<file path="src/rtl/core_arf_wb.sv">
// core_arf_wb: in-order writeback buffer in front of the architectural
// register file write port. Requests are queued, drained to the ARF in
// acceptance order, and can be looked up so the read side can forward
// values that have not been committed yet. Writes to R0 are dropped.
module core_arf_wb #(
    parameter int DEPTH = 4,
    parameter int AW    = 4,
    parameter int DW    = 16
) (
    input  logic                       clk_i,
    input  logic                       srst_i,
    input  logic                       in_valid_i,
    output logic                       in_ready_o,
    input  logic [AW-1:0]              in_addr_i,
    input  logic [DW-1:0]              in_data_i,
    output logic                       w_en_o,
    output logic [AW-1:0]              w_addr_o,
    output logic [DW-1:0]              w_data_o,
    input  logic                       w_stall_i,
    input  logic [AW-1:0]              q_addr_i,
    output logic                       q_hit_o,
    output logic [DW-1:0]              q_data_o,
    output logic [$clog2(DEPTH+1)-1:0] count_o
);

    localparam int PW = $clog2(DEPTH);
    localparam int CW = $clog2(DEPTH + 1);

    logic [AW-1:0]    addr_mem [DEPTH];
    logic [DW-1:0]    data_mem [DEPTH];
    logic [DEPTH-1:0] valid_reg;
    logic [PW-1:0]    wr_ptr_reg;
    logic [PW-1:0]    rd_ptr_reg;
    logic [CW-1:0]    count_reg;

    logic             push;
    logic             pop;
    logic             not_empty;
    logic [DEPTH-1:0] match;

    // Ready depends only on registered occupancy, never on the stall input.
    assign in_ready_o = (count_reg < CW'(DEPTH));
    // R0 requests complete the handshake but are silently consumed.
    assign push       = in_valid_i & in_ready_o & (in_addr_i != '0);
    assign not_empty  = (count_reg != '0);
    assign w_en_o     = not_empty & ~w_stall_i;
    assign pop        = w_en_o;
    assign w_addr_o   = not_empty ? addr_mem[rd_ptr_reg] : '0;
    assign w_data_o   = not_empty ? data_mem[rd_ptr_reg] : '0;
    assign count_o    = count_reg;

    // Pointer, occupancy and entry-valid bookkeeping; reset discards everything.
    always_ff @(posedge clk_i) begin
        if (srst_i) begin
            wr_ptr_reg <= '0;
            rd_ptr_reg <= '0;
            count_reg  <= '0;
            valid_reg  <= '0;
        end else begin
            // Push and pop never target the same slot: that would need the
            // buffer to be both empty (no pop) and full (no push).
            if (push) begin
                wr_ptr_reg            <= wr_ptr_reg + 1'b1;
                valid_reg[wr_ptr_reg] <= 1'b1;
            end
            if (pop) begin
                rd_ptr_reg            <= rd_ptr_reg + 1'b1;
                valid_reg[rd_ptr_reg] <= 1'b0;
            end
            case ({push, pop})
                2'b10:   count_reg <= count_reg + 1'b1;
                2'b01:   count_reg <= count_reg - 1'b1;
                default: count_reg <= count_reg;
            endcase
        end
    end

    // Entry storage; contents are qualified by valid_reg so no reset needed.
    always_ff @(posedge clk_i) begin
        if (push) begin
            addr_mem[wr_ptr_reg] <= in_addr_i;
            data_mem[wr_ptr_reg] <= in_data_i;
        end
    end

    // Per-slot address comparators for the forwarding lookup.
    generate
        for (genvar gi = 0; gi < DEPTH; gi++) begin : g_match
            assign match[gi] = valid_reg[gi] && (addr_mem[gi] == q_addr_i)
                               && (q_addr_i != '0);
        end
    endgenerate

    // Scan from head to tail so the youngest matching entry wins.
    always_comb begin
        logic [PW-1:0] scan_idx;
        q_hit_o  = 1'b0;
        q_data_o = '0;
        scan_idx = '0;
        for (int k = 0; k < DEPTH; k++) begin
            scan_idx = rd_ptr_reg + PW'(k);
            if (match[scan_idx]) begin
                q_hit_o  = 1'b1;
                q_data_o = data_mem[scan_idx];
            end
        end
    end

endmodule

</file>
<file path="config.mk">
export PLATFORM = ihp-sg13g2
export DESIGN_NAME = core_arf_wb
export DESIGN_NICKNAME = d
export VERILOG_FILES = /design/src/rtl/core_arf_wb.sv
export SDC_FILE = /design/constraint.sdc
export NUM_CORES = 1
export LEC_CHECK = 0
export BUFFER_PORTS_ARGS = -buffer_cell sg13g2_buf_2
export CAP_MARGIN = 15
export CORE_MARGIN = 20
export CORE_UTILIZATION = 25
export DETAILED_ROUTE_END_ITERATION = 7
export PLACE_DENSITY = 0.45
export SKIP_LAST_GASP = 1
export SLEW_MARGIN = 20
export SYNTH_ARGS = -nofsm -noshare
export SYNTH_HDL_FRONTEND = slang
export SYNTH_SLANG_ARGS = --single-unit
</file>
<file path="constraint.sdc">
create_clock -name clk_i -period 1.4 [get_ports clk_i]
set_input_delay 0.14 -clock clk_i [delete_from_list [all_inputs] [get_ports clk_i]]
set_output_delay 0.14 -clock clk_i [all_outputs]
set_load 0.02 [all_outputs]
</file>
## Yosys cells after proc, flatten, opt, wreduce, memory -nomap -nowiden

Memory sizes are Yosys's and may differ from the RTL's. A register that Yosys moved wholly into a read port is not among the register bits.
Index checks and enable logic that the tools add are counted.

- Magnitude comparators: 8
- Multiplexer cells: 32
- Reductions and logical operators: 14
- Add/sub/neg operators: 6
- Equality and inequality tests: 6
- Bitwise gates (word level): 7

Operator list:

| kind | count |
|---|---|
| 16-bit 2-to-1 mux | 5 |
| 4-bit equality test | 4 |
| 4-bit 2-to-1 mux | 4 |
| 2-bit by 3-bit less-than comparator with 1-bit output (second input constant) | 5 |
| 1-bit 2-to-1 mux | 12 |
| 1-bit logical AND | 10 |
| 1-bit binary-select mux with 2-bit select | 4 |
| 2-bit 2-to-1 mux | 4 |
| 4-bit nonzero test | 2 |
| 3-bit one-hot mux with 2 select lines | 1 |
| 2-bit by 1-bit adder with 2-bit output (second input constant) | 2 |
| 2-bit adder (second input constant) | 2 |
| 4-bit AND | 1 |
| 1-bit demux with 2-bit select | 2 |
| 2-bit by 1-bit >= comparator with 1-bit output (second input constant) | 2 |
| 4-bit inverter | 1 |
| 4-bit bitwise OR | 1 |
| 3-bit by 1-bit adder with 3-bit output (second input constant) | 1 |
| 1-bit AND | 3 |
| 3-bit less-than comparator (second input constant) | 1 |
| 3-bit nonzero test | 1 |
| 3-bit by 1-bit subtractor with 3-bit output (second input constant) | 1 |
| 2-bit by 1-bit equality test with 1-bit output (second input constant) | 1 |
| 2-bit equality test (second input constant) | 1 |
| other kinds (2) | 2 |

- Register bits after elaboration: 11
- Output and inout port bits: 42
- Bits in writable memories: 80
- Memories: 2

Memory list:

| memory | depth | width | read ports | clocked after Yosys merged registers in | write ports | line | text |
|---|---|---|---|---|---|---|---|
| data_mem | 4 | 16 | 4 | 1 | 1 | 30 | `logic [DW-1:0] data_mem [DEPTH];` |
| addr_mem | 4 | 4 | 5 | 1 | 1 | 29 | `logic [AW-1:0] addr_mem [DEPTH];` |

## Logic depth before layout (Yosys ltp)

Gate-level depths: netlist of the first run.

- Depth in word-level cells: 9
- Depth in mapped cells: 11
- Mapped depth without buffers: 7

## Worst setup path after synthesis of the first run

OpenSTA, ideal clock, no wires.

- Path kind: in2out
- Start: input port q_addr_i[0]
- End: output port q_data_o[14]
- Stages: 11
- Slack: -0.076 ns
- Path buffers: 4
- Data arrival time: 1.336 ns
- Required time: 1.260 ns
- Cells stage by stage: buf_8 -> or4_2 -> and2_1 -> and2_1 -> buf_2 -> a221oi_1 -> buf_4 -> buf_8 -> nor3_1 -> a221oi_1 -> o21ai_1

- Word-level cells in the longest chain between the ends: 9

RTL lines:

| what | line | text |
|---|---|---|
| from (decl) | 20 | `input logic [AW-1:0] q_addr_i,` |
| 4-bit equality test | 89 | `assign match[gi] = valid_reg[gi] && (addr_mem[gi] == q_addr_i)` |
| 1-bit logical AND | 89 |  |
| 1-bit logical AND | 90 | `&& (q_addr_i != '0);` |
| 1-bit binary-select mux with 2-bit select | 102 | `if (match[scan_idx]) begin` |
| 1-bit 2-to-1 mux (implied by the code) | 102 |  |
| 16-bit 2-to-1 mux (3 in a row) | 102 |  |
| 16-bit 2-to-1 mux (*) | 102 |  |
| to (decl) | 22 | `output logic [DW-1:0] q_data_o,` |

Mark *: on every way between the ends. The rest lies on a longest branch, timed or not. The select of a mux whose other input is x is not followed.

==> results.py, run 1 <==
metrics = {
    "status": {
        "status": "finished with violations",
        "violations": "max-fanout violations, negative setup slack",
    },
    "setup_path": {
        "end_kind": "primary output",
        "regToRegStartpoint": "count_o[2]$_SDFFE_PP0P_",
        "cp_slowest_cell": "a221oi_1",
        "cp-start-kind": "register",
        "r2r_end": "data_mem[2][8]$_DFFE_PP_",
        "ff2ff_setup_slack_ps": 190,
        "worstSetupStartpoint": "addr_mem[3][2]$_DFFE_PP_",
        "cpPeakStageDelay_ps": 240,
        "endpoint": "q_data_o[1]",
        "worst-setup-path-type": "register to primary output",
        "crit_top_cell": "a221oi_1",
        "cp.required_ps": 1260,
        "crit_chain": "xor2_1, nor4_2, a21oi_2, a221oi_1, buf_4, buf_1, nor3_2, a221oi_1, o21ai_1, buf_2, buf_8",
        "worst-r2r-cell-count": 5,
        "critPathMaxFanout": 6,
        "critPathArrivalTime_ps": 1810,
    },
    "hold_path": {
        "hold_path_class": "input pin to register",
    },
    "die": {
        "core_area_um2": 45500,
        "initial_core_util_pct": 25.5,
        "die_w_um": 255,
        "tap_cells": 0,
        "die-area_um2": 65200,
        "die_h_um": 255,
        "io_pins": 70,
        "fp-row-count": 56,
    },
    "logic_synthesis": {
        "yosysUniqueCellTypes": 34,
        "yosysSeqAreaShare_pct": 39.3,
        "synthCells": 619,
        "synth.top_cell.area_share_pct": 39.3,
        "synth_ff_type": "dfrbpq_1",
        "yosys.area.top_type": "dfrbpq_1",
        "netlist_area_um2": 11600,
        "synth_area_per_cell_um2": 18.7,
        "synth_area_leaders": "dfrbpq_1 39%, mux2_1 15%, mux4_1 6.9%",
        "yosys_warnings": 1,
        "yosys_register_bits": 93,
    },
    "timing": {
        "timing.final.ws_setup_ps": -551,
        "hold_slack_ps": 47.2,
        "rsz0062_at_grt": "true",
        "period_share_pct": 139,
        "drv_fanout": 1,
        "fmax_mhz": 513,
        "worst_pin_slew_ps": 238,
        "hold_viol": 0,
        "skew_ps": 6.59,
        "period_needed_ps": 1950,
        "slew_viol_final": 0,
        "finalSetupViolations": 17,
        "relSlewSlack_pct": 90.5,
    },
    "route": {
        "wl_metal2_um": 13600,
        "via_per_inst": 5.82,
        "top_layer": "Metal5",
        "routed_wl_um": 27300,
        "drtIter0Drc": 178,
        "wl_per_cell_um": 30.3,
        "dr_wl_metal4_um": 354,
        "drt_pre_antenna_iters": 4,
        "dr_wl_metal3_um": 13300,
        "drc": 0,
        "vias": 5229,
        "antenna_left": 0,
    },
    "power": {
        "clock_power_share_pct": 20.7,
        "p_per_area_nw_per_um2": 819,
        "intPower_uw": 9010,
        "seq_power_share_pct": 43.4,
        "leakage_uw": 2.01,
        "pwr-share-comb_pct": 35.8,
        "peakVddDrop_mv": 13.4,
        "switchingPower_uw": 3370,
        "switching_share_pct": 27.2,
    },
    "grt": {
        "antenna_found_initial": 0,
        "grt_max_degree": 17,
        "track_usage_pct": 5.61,
        "grt_pass1_wl_um": 40700,
        "grt_pass1_vias": 5556,
        "gr-total-overflow": 0,
    },
    "final_layout": {
        "drive_gt1_share_pct": 26.6,
        "mostFrequentLayoutCell": "mux2_1",
        "largest_reg_flops": 64,
        "final_cell_mix": "99 x mux2_1, 93 x tiehi, 92 x buf_2",
        "area_growth_syn_to_layout_pct": 30.3,
        "num-fill-cells": 2959,
        "fin_nets": 926,
        "antennaDiodeCount": 0,
        "fin_util_pct": 33.2,
    },
    "clocking": {
        "cts_tree": "done",
        "clkTransAtPathRegs_ps": 30,
        "clock-sinks": 93,
        "clock_latency_ps": 310,
        "cts_made_buffers": 17,
        "cts-root-buf": "buf_8",
        "htree_levels": 4,
        "clockBufferDepth": 2,
    },
    "placement": {
        "place_hpwl_um": 21500,
        "io_buffers": 69,
        "dpl_worst_slack_ps": -391,
        "gp_congestion": 0.492,
    },
    "run": {
        "max-cap-violations": 0,
    },
}
## worst max-delay path, delay by kind of cell, from the launching register on
kind	cells	cell delay [ps]
simple gates	2	220
compound gates	4	520
flops	1	190
xor+xnor	1	110
buf+inv	4	470
## power by group through the flow
stage          sequential [uW]  clock (uW)  combinational (uW)
2_1_floorplan             5190           0                3040
3_3_place_gp              5400           0                4270
3_5_place_dp              5400           0                4270
4_1_cts                   5380        2630                4430
5_1_grt                   5490        2730                4820
6_report                  5380        2570                4440
## timing repair
| item | 4_1_cts | 5_1_grt |
|---|---|---|
| endpoints found under the hold margin | 4 | 0 |
| hold buffers | 1 | 0 |
| setup buffers | 12 | 7 |
| cloned | 0 | 0 |
| setup endpoints to repair | 35 | 37 |
| pin swaps | 23 | 11 |
| gates resized for setup | 48 | 26 |
## through the flow
step | TNS, ps | cell area (um^2) | power [uW] | cells
floorplan | -596 | 12300 | 8230 | 711
global placement | -4760 | 13700 | 9670 | 859
detailed placement | -5480 | 13700 | 9670 | 859
CTS | -8600 | 14900 | 12400 | 892
global route | -11080 | 15100 | 13000 | 899
finish | -8380 | 15100 | 12400 | 899
## worst min path at each step
stage,end,cells after the start,from,slack (ps)
2_1_floorplan,valid_reg[2]$_SDFF_PP0_,3,srst_i,250
3_3_place_gp,valid_reg[1]$_SDFF_PP0_,2,valid_reg[1]$_SDFF_PP0_,330
3_5_place_dp,valid_reg[1]$_SDFF_PP0_,2,valid_reg[1]$_SDFF_PP0_,330
4_1_cts,data_mem[2][15]$_DFFE_PP_,2,in_data_i[15],10
5_1_grt,data_mem[3][4]$_DFFE_PP_,2,in_data_i[4],20
6_report,data_mem[2][15]$_DFFE_PP_,2,in_data_i[15],50
## cell type report
type / instances / area (um^2) / area share, %
timing repair buffer: 226 / 2790 / 18.5
clock buffer: 17 / 749 / 4.96
clock inverter: 3 / 16.3 / 0.108
sequential: 93 / 4570 / 30.2
tie: 93 / 675 / 4.46
multi-input combinational: 444 / 6180 / 40.9
inverter: 23 / 132 / 0.876
## cells in the mapped netlist (5+ instances only)
| cell type | count |
|---|---|
| buf_2 | 8 |
| nor4_1 | 5 |
| dfrbpq_1 | 93 |
| nor3_2 | 6 |
| inv_1 | 21 |
| xnor2_1 | 18 |
| mux2_2 | 29 |
| mux4_1 | 21 |
| nor3_1 | 18 |
| nor2_1 | 66 |
| mux2_1 | 99 |
| and2_1 | 22 |
| buf_1 | 25 |
| xor2_1 | 5 |
| nor2b_1 | 8 |
| o21ai_1 | 84 |
| a21oi_1 | 21 |
| a221oi_1 | 19 |
| buf_8 | 21 |
## layer usage
metal	vias to the layer above	GRT usage [%]
Metal1	2787	-
Metal4	4	0
Metal3	75	10.0
Metal5	-	0
Metal2	2363	12.7
## cells by family after synthesis
logic type / synth area share [%]
muxes: 27.4
AOI/OAI and AO/OA: 11.0
xor gates and xnor gates: 2.88
DFF: 39.3
and+or+nand+nor: 11.1
buffers and inverters: 8.33
other: 0.0625
No activity file was read; power rests on OpenSTA's default activity.
==> run 2, diff against run 1 <==
Settings changed: CORE_UTILIZATION 25 to 55, PLACE_DENSITY 0.45 to 0.83, SKIP_CTS_REPAIR_TIMING set to 1.
==> results.py, run 2 (synthesized netlist as in run 1, its figures left out) <==
metrics = {
    "timing": {
        "drv_fanout": 1,
        "finalSetupViolations": 17,
        "timing.final.ws_setup_ps": -553,
        "period_share_pct": 139,
        "skew_ps": 8.68,
        "relSlewSlack_pct": 89.3,
        "fmax_mhz": 512,
        "slew_viol_final": 0,
        "hold_slack_ps": 39.7,
        "worst_pin_slew_ps": 268,
        "hold_viol": 0,
        "rsz0062_at_grt": "true",
        "period_needed_ps": 1950,
    },
    "die": {
        "fp-row-count": 37,
        "die_h_um": 185,
        "tap_cells": 0,
        "die_w_um": 185,
        "die-area_um2": 34300,
        "initial_core_util_pct": 57.2,
        "core_area_um2": 20300,
        "io_pins": 70,
    },
    "setup_path": {
        "worst-r2r-cell-count": 6,
        "end_kind": "primary output",
        "cp-start-kind": "register",
        "worst-setup-path-type": "register to primary output",
        "regToRegStartpoint": "count_o[2]$_SDFFE_PP0P_",
        "critPathMaxFanout": 7,
        "critPathArrivalTime_ps": 1810,
        "r2r_end": "data_mem[1][14]$_DFFE_PP_",
        "ff2ff_setup_slack_ps": 30,
        "cp.required_ps": 1260,
    },
    "route": {
        "drc": 0,
        "wl_per_cell_um": 30.7,
        "antenna_left": 0,
        "drtIter0Drc": 463,
        "drt_pre_antenna_iters": 5,
        "vias": 5810,
        "via_per_inst": 6.59,
        "wl_metal2_um": 13800,
        "routed_wl_um": 27100,
        "dr_wl_metal3_um": 11000,
        "dr_wl_metal4_um": 2280,
        "top_layer": "Metal5",
    },
    "final_layout": {
        "fin_util_pct": 72.1,
        "num-fill-cells": 828,
        "largest_reg_flops": 64,
        "regArea_um2": 4570,
        "antennaDiodeCount": 0,
        "drive_gt1_share_pct": 24.0,
        "area_growth_syn_to_layout_pct": 26.0,
        "fin_nets": 909,
        "final_cell_mix": "99 x mux2_1, 93 x tiehi, 87 x buf_2",
        "mostFrequentLayoutCell": "mux2_1",
        "multi_input_area_um2": 6160,
    },
    "grt": {
        "grt_pass1_vias": 5769,
        "track_usage_pct": 10.3,
        "grt_max_degree": 17,
        "antenna_found_initial": 0,
        "gr-total-overflow": 0,
        "grt_pass1_wl_um": 40200,
    },
    "placement": {
        "gp_congestion": 0.504,
        "place_hpwl_um": 20100,
        "io_buffers": 69,
    },
    "power": {
        "leakage_uw": 0.486,
        "p_per_area_nw_per_um2": 842,
        "peakVddDrop_mv": 9.37,
    },
    "clocking": {
        "clkTransAtPathRegs_ps": 30,
        "cts-root-buf": "buf_8",
        "cts_made_buffers": 17,
        "clock_latency_ps": 300,
        "clockBufferDepth": 2,
        "cts_tree": "done",
        "htree_levels": 4,
        "clock-sinks": 93,
    },
    "hold_path": {
        "worstHoldStart": "srst_i",
        "hold_path_end": "count_o[2]$_SDFFE_PP0P_",
        "hold_path_class": "input pin to register",
        "whs_path_depth": 2,
    },
    "status": {
        "violations": "max-fanout violations, negative setup slack",
        "status": "finished with violations",
    },
    "run": {
        "max-cap-violations": 0,
    },
}
-- run 2: power by group --
group	internal (uW)	switching, uW
Sequential	4810	610
Clock	1720	830
Combinational	2360	1980
Total	8890	3420
-- run 2: metal layers --
metal	up-vias	GRT usage [%]
Metal4	9	1.28
Metal2	2702	26.1
Metal1	2749	-
Metal5	-	0
Metal3	350	15.2
-- run 2: worst max-delay path by stage --
stage	startpoint	end	slack, ps	depth (start not counted)
final	addr_mem[1][1]$_DFFE_PP_	q_data_o[15]	-550	11
after global routing	addr_mem[1][1]$_DFFE_PP_	q_data_o[15]	-750	11
after CTS	addr_mem[1][1]$_DFFE_PP_	q_data_o[4]	-600	10
after detailed placement	q_addr_i[1]	q_data_o[4]	-330	11
after global placement	q_addr_i[1]	q_data_o[14]	-220	11
after floorplan	q_addr_i[3]	q_data_o[14]	-70	11
-- run 2: area by class of cell --
class / count / area share [%]
repair buffers: 209 / 15.8
tie cells: 93 / 4.62
clock buffers: 17 / 5.13
clock inverters: 3 / 0.112
inverters: 23 / 0.881
flip-flops and latches: 93 / 31.3
multi-input cells: 444 / 42.1
-- run 2: stage by stage --
step                total power (uW)  worst slack [ps]  std cells  cell area, um^2  TNS [ps]
global route                   12800              -750        882            14600    -12010
finish                         12300              -553        882            14600     -8320
detailed placement              9580              -326        843            13500     -4550
floorplan                       8230             -68.9        711            12300      -596
global placement                9350              -223        842            13500     -3230
CTS                            12200              -597        863            14200    -10210
-- run 2: worst max-delay path, cell delays in order, from the launching register on --
cell,delay [ps]
dfrbpq_1,190
xnor2_1,120
nand4_1,140
buf_2,130
nor2_2,120
mux4_1,270
buf_8,120
buf_1,80
o21ai_1,60
o21ai_1,60
o21ai_1,90
buf_2,120
